File: src/rtl/trap_arbiter.sv
// Trap arbiter: picks one synchronous exception or external interrupt per
// detect-stage instruction, raises it toward the core, waits for an
// acknowledge, then issues a one-cycle pipeline flush.

package trap_arbiter_pkg;
    // bit3 marks a memory op; bit layout below encodes size and direction
    typedef enum logic [3:0] {
        MEM_NONE = 4'h0,
        MEM_LB   = 4'h8,
        MEM_LH   = 4'h9,
        MEM_LW   = 4'hA,
        MEM_LBU  = 4'hB,
        MEM_LHU  = 4'hC,
        MEM_SB   = 4'hD,
        MEM_SH   = 4'hE,
        MEM_SW   = 4'hF
    } memInstType_t;
endpackage

// One interrupt line: 2-flop synchronizer, rising-edge detect, pending bit.
module trap_irq_lane (
    input  logic clk_i,
    input  logic rst_ni,
    input  logic irq_i,
    input  logic clr_i,
    output logic pend_o
);
    logic sync1, sync2, prev;

    // Synchronize, remember last level, and set pending on a new edge
    // (an edge in the same cycle as a clear keeps the bit set).
    always_ff @(posedge clk_i or negedge rst_ni) begin
        if (!rst_ni) begin
            sync1  <= 1'b0;
            sync2  <= 1'b0;
            prev   <= 1'b0;
            pend_o <= 1'b0;
        end else begin
            sync1  <= irq_i;
            sync2  <= sync1;
            prev   <= sync2;
            pend_o <= (pend_o & ~clr_i) | (sync2 & ~prev);
        end
    end
endmodule

module trap_arbiter
    import trap_arbiter_pkg::*;
#(
    parameter int          NUM_IRQ   = 4,
    parameter logic [31:0] PC_BASE   = 32'h0000_0000,
    parameter logic [31:0] PC_LIMIT  = 32'h0000_FFFC,
    parameter logic [31:0] MEM_BASE  = 32'h0001_0000,
    parameter logic [31:0] MEM_LIMIT = 32'h0001_FFFF
) (
    input  logic               clk_i,
    input  logic               rst_ni,
    input  logic               valid_i,
    input  logic [31:0]        pc_i,
    input  logic [31:0]        dataAddress_i,
    input  memInstType_t       memInstType_i,
    input  logic               priv_i,
    input  logic [31:0]        privCause_i,
    input  logic [NUM_IRQ-1:0] irq_i,
    input  logic [NUM_IRQ-1:0] irqEnable_i,
    input  logic               mieGlobal_i,
    input  logic               trapAck_i,
    input  logic               mret_i,
    output logic               trapReq_o,
    output logic [31:0]        trapCause_o,
    output logic [31:0]        trapInfo_o,
    output logic               trapIsIrq_o,
    output logic               flush_o,
    output logic               inTrap_o,
    output logic [NUM_IRQ-1:0] pending_o
);
    typedef enum logic [1:0] {IDLE, REQ, FLUSH} state_t;

    state_t             state_q, state_d;
    logic [NUM_IRQ-1:0] irq_oh_q, irq_oh, elig, clr_vec;
    logic [31:0]        exc_cause, exc_info, pc_off, addr_off;
    logic [4:0]         irq_idx;
    logic               exc, irq_ok, take, ack_take;
    logic               mem_op, is_store, is_half, is_word, misal;

    // Offset-from-base compares avoid constant-folded "x < 0" checks
    assign pc_off   = pc_i - PC_BASE;
    assign addr_off = dataAddress_i - MEM_BASE;
    assign mem_op   = memInstType_i[3];
    assign is_store = memInstType_i inside {MEM_SB, MEM_SH, MEM_SW};
    assign is_half  = memInstType_i inside {MEM_LH, MEM_LHU, MEM_SH};
    assign is_word  = memInstType_i inside {MEM_LW, MEM_SW};
    assign misal    = (is_half && dataAddress_i[0]) ||
                      (is_word && dataAddress_i[1:0] != 2'b00);

    // Synchronous cause selection in fixed priority order
    always_comb begin
        exc       = 1'b1;
        exc_cause = 32'd0;
        exc_info  = pc_i;
        if (pc_i[1:0] != 2'b00) begin
            exc_cause = 32'd0;
        end else if (pc_off > (PC_LIMIT - PC_BASE)) begin
            exc_cause = 32'd1;
        end else if (mem_op && addr_off > (MEM_LIMIT - MEM_BASE)) begin
            exc_cause = is_store ? 32'd7 : 32'd5;
            exc_info  = dataAddress_i;
        end else if (priv_i) begin
            exc_cause = privCause_i;
        end else if (misal) begin
            exc_cause = is_store ? 32'd6 : 32'd4;
            exc_info  = dataAddress_i;
        end else begin
            exc = 1'b0;
        end
    end

    // Lowest-index eligible interrupt wins
    always_comb begin
        irq_idx = 5'd0;
        for (int i = NUM_IRQ - 1; i >= 0; i--)
            if (elig[i]) irq_idx = 5'(i);
    end

    assign elig     = pending_o & irqEnable_i;
    assign irq_oh   = NUM_IRQ'(1) << irq_idx;
    assign irq_ok   = (|elig) && mieGlobal_i && !inTrap_o && valid_i && !exc;
    assign take     = (state_q == IDLE) && valid_i && (exc || irq_ok);
    assign ack_take = (state_q == REQ) && trapAck_i;
    assign clr_vec  = ack_take ? irq_oh_q : '0;

    for (genvar g = 0; g < NUM_IRQ; g++) begin : g_lane
        trap_irq_lane u_lane (
            .clk_i  (clk_i),
            .rst_ni (rst_ni),
            .irq_i  (irq_i[g]),
            .clr_i  (clr_vec[g]),
            .pend_o (pending_o[g])
        );
    end

    // State register
    always_ff @(posedge clk_i or negedge rst_ni) begin
        if (!rst_ni) state_q <= IDLE;
        else         state_q <= state_d;
    end

    // Next-state: detect -> request -> one-cycle flush
    always_comb begin
        state_d = state_q;
        case (state_q)
            IDLE:    if (take)      state_d = REQ;
            REQ:     if (trapAck_i) state_d = FLUSH;
            FLUSH:                  state_d = IDLE;
            default:                state_d = IDLE;
        endcase
    end

    // Capture the chosen trap; held unchanged until the next accepted trap
    always_ff @(posedge clk_i or negedge rst_ni) begin
        if (!rst_ni) begin
            trapCause_o <= 32'd0;
            trapInfo_o  <= 32'd0;
            trapIsIrq_o <= 1'b0;
            irq_oh_q    <= '0;
        end else if (take) begin
            trapCause_o <= exc ? exc_cause : {1'b1, 31'(irq_idx) + 31'd16};
            trapInfo_o  <= exc ? exc_info : pc_i;
            trapIsIrq_o <= !exc;
            irq_oh_q    <= exc ? '0 : irq_oh;
        end
    end

    // In-trap flag: acknowledge sets, mret clears, set has priority
    always_ff @(posedge clk_i or negedge rst_ni) begin
        if (!rst_ni)       inTrap_o <= 1'b0;
        else if (ack_take) inTrap_o <= 1'b1;
        else if (mret_i)   inTrap_o <= 1'b0;
    end

    assign trapReq_o = (state_q == REQ);
    assign flush_o   = (state_q == FLUSH);
endmodule

File: config.mk
export PLATFORM = ihp-sg13g2
export DESIGN_NAME = trap_arbiter
export DESIGN_NICKNAME = d
export VERILOG_FILES = /design/src/rtl/trap_arbiter.sv
export SDC_FILE = /design/constraint.sdc
export NUM_CORES = 1
export LEC_CHECK = 0
export BUFFER_PORTS_ARGS = -buffer_cell sg13g2_buf_2
export CAP_MARGIN = 10
export CORE_MARGIN = 30
export CORE_UTILIZATION = 35
export DETAILED_ROUTE_END_ITERATION = 7
export SYNTH_ARGS = -nofsm -noshare
export SYNTH_HDL_FRONTEND = slang
export SYNTH_SLANG_ARGS = --single-unit
File: constraint.sdc
create_clock -name clk_i -period 5.12 [get_ports clk_i]
set_input_delay 1.024 -clock clk_i [delete_from_list [all_inputs] [get_ports clk_i]]
set_output_delay 1.024 -clock clk_i [all_outputs]
set_load 0.01 [all_outputs]
==> results of run 1 <==
## power by group through the flow
stage	combinational [mW]	clock, mW	sequential [mW]
floorplan	0.161	0	1.15
global placement	0.338	0	1.14
detailed placement	0.341	0	1.14
CTS	0.344	0.697	1.13
global route	0.365	0.721	1.14
finish	0.336	0.683	1.13
## how the worst min path moves through the flow
| stage | from | end | slack (ns) | cells after the start |
|---|---|---|---|---|
| 6_report | g_lane[2].u_lane.sync1 | g_lane[2].u_lane.sync2 | 0.19 | 0 |
| 5_1_grt | g_lane[2].u_lane.sync1 | g_lane[2].u_lane.sync2 | 0.20 | 0 |
| 4_1_cts | g_lane[1].u_lane.sync1 | g_lane[1].u_lane.sync2 | 0.18 | 0 |
| 3_5_place_dp | g_lane[1].u_lane.sync1 | g_lane[1].u_lane.sync2 | 0.18 | 0 |
| 3_3_place_gp | g_lane[1].u_lane.sync1 | g_lane[1].u_lane.sync2 | 0.19 | 0 |
| 2_1_floorplan | g_lane[0].u_lane.sync1 | g_lane[0].u_lane.sync2 | 0.18 | 0 |
## layout by cell type, fill, tap and decap left out, drive strengths merged
cell      n
nand3b    2
a21o     22
nand2b    4
a221oi    2
nor2b     2
o21ai    14
mux2     81
dfrbpq   88
nand4     2
or2       3
or4       1
nor3      3
a22oi     3
nand2    10
and2     31
inv      25
buf     234
nor2      3
nor4      8
nand3     3
a21oi     5
and3      3
## cell type report
cell class	instances	area share, %
Sequential cell	88	44.0
Multi-Input combinational cell	202	27.5
Timing Repair Buffer	217	19.5
Clock buffer	17	7.65
Inverter	17	0.944
Clock inverter	8	0.444
## registers in the layout (all words and copies together) (netlist names)
name,flops
inTrap_o,1
trapCause_o,32
g_lane.u_lane.prev,4
irq_oh_q,4
g_lane.u_lane.pend_o,4
g_lane.u_lane.sync2,4
state_q,2
trapIsIrq_o,1
g_lane.u_lane.sync1,4
trapInfo_o,32
## stage by stage
step                hold WS (ns)  std cells  cell area [µm²]  worst slack (ns)  power [mW]
floorplan                  0.184        325             7350              2.77        1.32
global placement           0.185        524             9010              1.91        1.47
detailed placement         0.184        524             9010              1.78        1.48
CTS                        0.183        549             9800              2.09        2.17
global route               0.197        549             9800              1.85        2.23
finish                     0.192        549             9800              2.11        2.15
## logic make-up after synthesis
group,synth area share [%]
AOI/OAI and AO/OA,6.98
DFF,58.7
buffers and inverters,4.71
and+or+nand+nor,9.65
muxes,20.0
## worst register-to-register path: stages (launching register included)
cell and delay, ns:
dfrbpq_1 0.19, and2_1 0.13, nor2_1 0.10, a21oi_1 0.08, o21ai_1 0.16, buf_1 0.21
buf_1 0.26, buf_1 0.26, mux2_1 0.21
## layer usage
layer,track usage [%],up-vias
Metal1,-,1647
Metal2,14.5,1406
Metal3,10.0,34
Metal4,0,0
Metal5,0,-
==> results.toml, run 1 <==
[outcome]
status = "complete, but fails checks"
violations = "max-fanout violations"

[worst_setup_path]
crit_family = "simple AND/OR/NAND/NOR gates"
path_cells = "buf_2 -> nor4_1 -> nand4_1 -> nor2_1 -> nand3_1 -> o21ai_1 -> buf_1 -> buf_1 -> buf_1 -> mux2_1"
endpoint_kind = "flop"
crit_top_cell = "buf_1"
endpoint = "trapInfo_o[21]"
slowest_delay_ns = 0.27
reg2reg_from = "g_lane[0].u_lane.pend_o"
crit_required_ns = 5.29
path_depth = 10
r2r_end = "trapInfo_o[21]"
r2r_cells = 8
r2r_setup_slack_ns = 3.39
cp.arrival_ns = 3.18
path_class = "input pin to flop"
cp_slowest_cell = "nand3_1"
critPathBufInv = 4
critPathLaunchType = "input pin"
cp_max_fo = 8
crit_path_start = "pc_i[26]"

[placed_design]
routabilityCongestion = 0.597
port_buffers = 186
hpwlAfterDp_um = 16200

[min_path]
hp-class = "flop to flop"

[detailed_routing]
routed.top_layer = "Metal4"
wire_per_inst_um = 34.5
routed_wl_um = 19000
drtPass1Iterations = 4
drt-metal2-wl_um = 9970
drc = 0
wl_metal3_um = 8810
wl_metal4_um = 178
antenna_left = 0
via_count = 3087
vias_per_cell = 5.62
drt_iter0_drc = 111

[floorplanning]
die_h_um = 205
die_area_um2 = 42000
die_w_um = 205
rows = 38
start_util_pct = 35.4
io_pins = 187
n_tap_cell = 0
coreArea_um2 = 20800

[synthesis]
synth.top_cell.area_share_pct = 58.7
synth_area_um2 = 7350
yosys.area.top_type = "dfrbpq_1"
postSynthAreaPerCell_um2 = 22.6
synthTopCellsByCount = "dfrbpq_1, mux2_1, and2_1"
synth_nets = 440
syn-instance-count = 325
synth.distinct_cells = 26
synth_most_common_cell = "dfrbpq_1"
synth.area.top_cells = "dfrbpq_1, mux2_1, and2_1"
yosysSeqAreaShare_pct = 58.7
ys_ff_latch = 88
synthFlopType = "dfrbpq_1"
ys.warnings.count = 1

[cells_and_area]
synthToLayoutAreaGrowth_pct = 33.3
layout-drive-gt1-share_pct = 37.2
fillerInstances = 1203
final_nets = 658
area.sequential_um2 = 4310
num_antenna_cells = 0
multi_input_area_um2 = 2690
utilization_pct = 47.2

[global_routing]
grt_antenna_before_repair = 0
grt_pass1_vias = 3447
grt_pass1_wl_um = 27100
grtUsageTotal_pct = 6.01
grt_max_degree = 17
grt_overflow = 0

[cts]
cts_tree = "done"
cts_max_level = 4
worstSkewPairLatency_ns = 0.29
ctsHoldBuffers = 0
cts-buffers-inserted = 17
root_buffer = "buf_8"
clk_pin_slew_worst_paths_ns = 0.03
postCtsSetupRepairBufs = 0
cts_resized = 0
cts.sinks = 88
cts_buffer_depth = 2

[sta]
drv_fanout = 1
finClkSkew_ns = 0.00311
fmax_ghz = 0.332
drv_slew = 0
finalHoldViolations = 0
slew_headroom_pct = 87.9
rsz0062_at_grt = "no"
setup_tns_ns = 0
min_period_over_period_pct = 58.8
fin_crit_ns = 3.01
setup_viol = 0
worst_pin_slew_ns = 0.302

[power]
clkPwrFrac_pct = 31.8
switching_share_pct = 18.6
pwr_density_cell_nw_per_um2 = 219
irDropWorstVdd_mv = 1.47
power.internal_mw = 1.75
power.net_switching_uw = 400
seqPwrFrac_pct = 52.6
p_leak_nw = 757
power_frac_comb_pct = 15.6

[run]
cap_violations = 0
(Power assumes the default switching activity.)
==> run 2: changes to the inputs <==
==> constraint.sdc (replaced) <==
create_clock -name clk_i -period 2.8 [get_ports clk_i]
set_input_delay 0.56 -clock clk_i [delete_from_list [all_inputs] [get_ports clk_i]]
set_output_delay 0.56 -clock clk_i [all_outputs]
set_load 0.01 [all_outputs]
==> run 2 against run 1 <==
The flow still finishes with violations (max-fanout violations). Clock power grew 83%. Combinational power is 86% higher. Power rose by 83%. Via count increased by 2.1%. Cell count grew 1.1%. Utilization increased by 0.22 points. Register-to-register slack lost 2.0 ns. Critical path depth fell by 1. Die area is the same. Critical path type unchanged. Critical endpoint is now trapCause_o[13].
==> results.toml, run 2 (synthesized netlist as in run 1, its figures left out) <==
[cts]
cts-buffers-inserted = 17
clk_pin_slew_worst_paths_ns = 0.03
ctsHoldBuffers = 0
postCtsSetupRepairBufs = 0
cts_resized = 0
root_buffer = "buf_8"
cts_tree = "done"
cts.sinks = 88
worstSkewPairLatency_ns = 0.29
cts_max_level = 4
cts_buffer_depth = 2

[run]
cap_violations = 0

[power]
pwr_density_cell_nw_per_um2 = 400
switching_share_pct = 18.8
irDropWorstVdd_mv = 3.28
seqPwrFrac_pct = 52.4
power.net_switching_uw = 739
power.internal_mw = 3.20
clkPwrFrac_pct = 31.7
power_frac_comb_pct = 15.8
p_leak_nw = 754

[worst_setup_path]
endpoint_kind = "flop"
crit_family = "simple AND/OR/NAND/NOR gates"
slowest_delay_ns = 0.29
cp_slowest_cell = "nand4_1"
path_cells = "buf_2 -> nor4_1 -> nand4_1 -> nor2_1 -> nand3_1 -> o21ai_1 -> buf_1 -> buf_1 -> mux2_1"
crit_required_ns = 2.97
crit_top_cell = "buf_1"
critPathBufInv = 3
cp_max_fo = 8
path_class = "input pin to flop"
cp.arrival_ns = 2.40
critPathLaunchType = "input pin"

[cells_and_area]
utilization_pct = 47.4
num_antenna_cells = 0
layout_common_cells = "buf_2, dfrbpq_1, mux2_1, buf_1, and2_1"
reg.largest.list = "trapCause_o: 32 flops, trapInfo_o: 32 flops"
final_common_cell = "buf_2"
layout-drive-gt1-share_pct = 36.9
synthToLayoutAreaGrowth_pct = 34.0
final_nets = 664
layoutNonFillerInstCount = 555

[detailed_routing]
drtPass1Iterations = 4
drt_iter0_drc = 161
wire_per_inst_um = 34.3
via_count = 3153
antenna_left = 0
drc = 0
vias_per_cell = 5.68
routed_wl_um = 19000

[sta]
finClkSkew_ns = 0.00444
fin_crit_ns = 2.23
rsz0062_at_grt = "no"
drv_fanout = 1
setup_tns_ns = 0
min_period_over_period_pct = 79.6
slew_headroom_pct = 88.1
drv_slew = 0
finalHoldViolations = 0
fin_hold_ws_ns = 0.192
fmax_ghz = 0.449
worst_pin_slew_ns = 0.299
setup_viol = 0

[placed_design]
routabilityCongestion = 0.600
hpwlAfterDp_um = 16200
dp.cells = 530
port_buffers = 186

[floorplanning]
die_h_um = 205
coreArea_um2 = 20800
start_util_pct = 35.4
n_tap_cell = 0
rows = 38
io_pins = 187
die_w_um = 205
die_area_um2 = 42000

[outcome]
status = "complete, but fails checks"
violations = "max-fanout violations"

[min_path]
hp-class = "flop to flop"

[global_routing]
grt_overflow = 0
grt_antenna_before_repair = 0
grt_pass1_wl_um = 27100
grt_max_degree = 17
grt_pass1_vias = 3527
grtUsageTotal_pct = 6.05
-- run 2: cell types whose count changed in the layout (fill, tap and decap cells not counted), sizes merged --
| cell | change |
|---|---|
| buf | +6 |
-- run 2: stage by stage --
step | setup slack [ns] | total power, mW | area, µm²
floorplan | 0.910 | 2.41 | 7350
global placement | 0.316 | 2.70 | 9050
detailed placement | 0.260 | 2.71 | 9050
CTS | 0.574 | 3.98 | 9850
global route | 0.372 | 4.08 | 9850
finish | 0.572 | 3.94 | 9850
-- run 2: final cells by class --
type	instances	area [µm²]
flip-flops and latches	88	4310
clock inverters	8	43.5
repair buffers	223	1960
clock buffers	17	749
multi-input cells	202	2690
inverters	17	92.5
fillers	1192	10900
-- run 2: routing by layer --
metal   track usage [%]  vias up  wire [µm]
Metal3             10.1       48       8800
Metal5                0        -          0
Metal4                0        0        402
Metal2             14.5     1445       9830
Metal1                -     1660          -
-- run 2: worst register-to-register path, delay by kind of cell (launching register included) --
kind,cells,stage delay (ns)
and+or+nand+nor,2,0.24
buffers and inverters,2,0.47
muxes,1,0.20
AOI/OAI and AO/OA,2,0.22
DFF,1,0.19
-- run 2: final timing paths --
check                                             start                      to  slack, ns  cells past startpoint
worst min-delay path             g_lane[0].u_lane.sync1  g_lane[0].u_lane.sync2       0.19                      0
worst max register to register  g_lane[0].u_lane.pend_o         trapCause_o[13]       1.37                      7
worst max-delay path                           pc_i[26]         trapCause_o[13]       0.57                      9
min in group asynchronous                        rst_ni   g_lane[2].u_lane.prev       0.70                      2
worst min register to register   g_lane[0].u_lane.sync1  g_lane[0].u_lane.sync2       0.19                      0
max in group asynchronous                        rst_ni           trapInfo_o[9]       1.64                      4
-- run 2: power by group through the flow --
stage	Sequential [mW]	Clock [mW]	Combinational, mW
after CTS	2.07	1.27	0.636
after detailed placement	2.08	0	0.632
after global placement	2.08	0	0.622
after floorplan	2.11	0	0.294
final	2.06	1.25	0.624
after global routing	2.08	1.32	0.674
==> run 3: changes to the inputs <==
==> constraint.sdc (replaced) <==
create_clock -name clk_i -period 2.1 [get_ports clk_i]
set_input_delay 0.42 -clock clk_i [delete_from_list [all_inputs] [get_ports clk_i]]
set_output_delay 0.42 -clock clk_i [all_outputs]
set_load 0.01 [all_outputs]
==> run 3 against run 2 <==
The flow still finishes with violations (max-fanout violations). Power rose by 34%. Utilization rose by 0.38 points. Routed wire length rose by 0.19%. Clock-buffer cell count did not move. Sequential share of layout area fell by 0.34 points. Die area did not move. Largest cell class unchanged. Highest routed layer unchanged.
==> results.toml, run 3 (synthesized netlist as in run 1, its figures left out) <==
[outcome]
status = "complete, but fails checks"
violations = "max-fanout violations"

[cells_and_area]
final_common_cell = "buf_2"
synthToLayoutAreaGrowth_pct = 35.0
layout-drive-gt1-share_pct = 39.0
layoutNonFillerInstCount = 559
reg.largest.list = "trapCause_o: 32 flops, trapInfo_o: 32 flops"
fillerInstances = 1178
final_area_um2 = 9920
layout_common_cells = "buf_2, dfrbpq_1, mux2_1, and2_1, buf_1"
area.sequential_um2 = 4310
num_antenna_cells = 0
multi_input_area_um2 = 2690
final_nets = 668

[global_routing]
grtUsageTotal_pct = 6.12
grt_pass1_vias = 3543
grt_overflow = 0
grt_max_degree = 17
grt_pass1_wl_um = 27500
grt_antenna_before_repair = 0

[sta]
finalHoldViolations = 0
fin_crit_ns = 1.74
rsz0062_at_grt = "no"
fmax_ghz = 0.573
worst_pin_slew_ns = 0.227
slew_headroom_pct = 90.9
min_period_over_period_pct = 83.0
drv_slew = 0
setup_tns_ns = 0
setup_viol = 0
drv_fanout = 1
finClkSkew_ns = 0.0137

[detailed_routing]
wire_per_inst_um = 34.1
routed_wl_um = 19100
routed.top_layer = "Metal4"
via_count = 3110
wl_metal4_um = 267
drc = 0
antenna_left = 0
drt_iter0_drc = 161
drt-metal2-wl_um = 9890
drtPass1Iterations = 4
wl_metal3_um = 8920
vias_per_cell = 5.56

[min_path]
worstHoldEndpoint = "g_lane[0].u_lane.sync2"
worst_hold_startpoint = "g_lane[0].u_lane.sync1"
holdPathStages = 0
hp-class = "flop to flop"

[cts]
cts_buffer_depth = 2
cts.sinks = 88
cts_max_level = 4
postCtsSetupRepairBufs = 0
cts_tree = "done"
clk_pin_slew_worst_paths_ns = 0.03
ctsHoldBuffers = 0
cts_resized = 0
cts-buffers-inserted = 17
root_buffer = "buf_8"
worstSkewPairLatency_ns = 0.30

[worst_setup_path]
endpoint_kind = "flop"
reg2reg_from = "g_lane[0].u_lane.pend_o"
cp_max_fo = 8
critPathLaunchType = "input pin"
crit_required_ns = 2.28
r2r_setup_slack_ns = 0.75
cp.arrival_ns = 1.92
r2r_end = "trapInfo_o[7]"
path_class = "input pin to flop"
r2r_cells = 7

[power]
power.net_switching_uw = 984
seqPwrFrac_pct = 52.4
p_leak_nw = 754
irDropWorstVdd_mv = 6.14
power_frac_comb_pct = 15.8
pwr_density_cell_nw_per_um2 = 530
power.internal_mw = 4.27
clkPwrFrac_pct = 31.8
switching_share_pct = 18.7
fin_total_pwr_mw = 5.26

[floorplanning]
coreArea_um2 = 20800
rows = 38
die_h_um = 205
start_util_pct = 35.4
n_tap_cell = 0
die_area_um2 = 42000
io_pins = 187
die_w_um = 205

[run]
cap_violations = 0

[placed_design]
dp.cells = 534
port_buffers = 186
hpwlAfterDp_um = 16400
place_area_um2 = 9130
routabilityCongestion = 0.599
-- run 3: layout make-up --
type	instances	share of cell area [%]
Clock inverter	8	0.439
Inverter	17	0.932
Clock buffer	17	7.55
Timing Repair Buffer	227	20.5
Multi-Input combinational cell	202	27.1
Sequential cell	88	43.4
-- run 3: power groups by stage --
| stage | logic, mW | clock network (mW) | registers [mW] |
|---|---|---|---|
| 4_1_cts | 0.849 | 1.71 | 2.76 |
| 5_1_grt | 0.899 | 1.78 | 2.78 |
| 3_3_place_gp | 0.841 | 0 | 2.77 |
| 6_report | 0.831 | 1.67 | 2.75 |
| 3_5_place_dp | 0.845 | 0 | 2.78 |
| 2_1_floorplan | 0.392 | 0 | 2.82 |
-- run 3: how the worst max path moves through the flow --
stage                                  from              end  slack [ns]  cells after the start
after global routing               pc_i[24]    trapInfo_o[7]        0.18                      9
after detailed placement           pc_i[23]  trapCause_o[22]        0.07                      9
after CTS                          pc_i[23]    trapInfo_o[7]        0.37                      9
after floorplan           dataAddress_i[18]   trapCause_o[0]        0.35                      8
after global placement             pc_i[23]    trapInfo_o[9]        0.12                      9
final                              pc_i[23]    trapInfo_o[7]        0.36                      9
-- run 3: routing by layer --
metal	global-route usage, %	vias to the layer above
Metal3	10.2	31
Metal4	0.115	0
Metal5	0	-
Metal1	-	1672
Metal2	14.6	1407
-- run 3: worst max-delay path, stage by stage --
cell     delay, ns
buf_2         0.07
nor4_1        0.18
nand4_1       0.25
nor2_1        0.12
nand3_1       0.13
o21ai_1       0.19
buf_2         0.20
buf_2         0.18
mux2_1        0.18
-- run 3: through the flow --
stage / util (%) / hold slack (ns) / worst slack (ns)
floorplan: - / 0.184 / 0.350
CTS: 47.8 / 0.193 / 0.373
finish: 47.8 / 0.193 / 0.356
global route: 47.8 / 0.146 / 0.179
detailed placement: 44.0 / 0.186 / 0.0669
global placement: 44.0 / 0.186 / 0.122
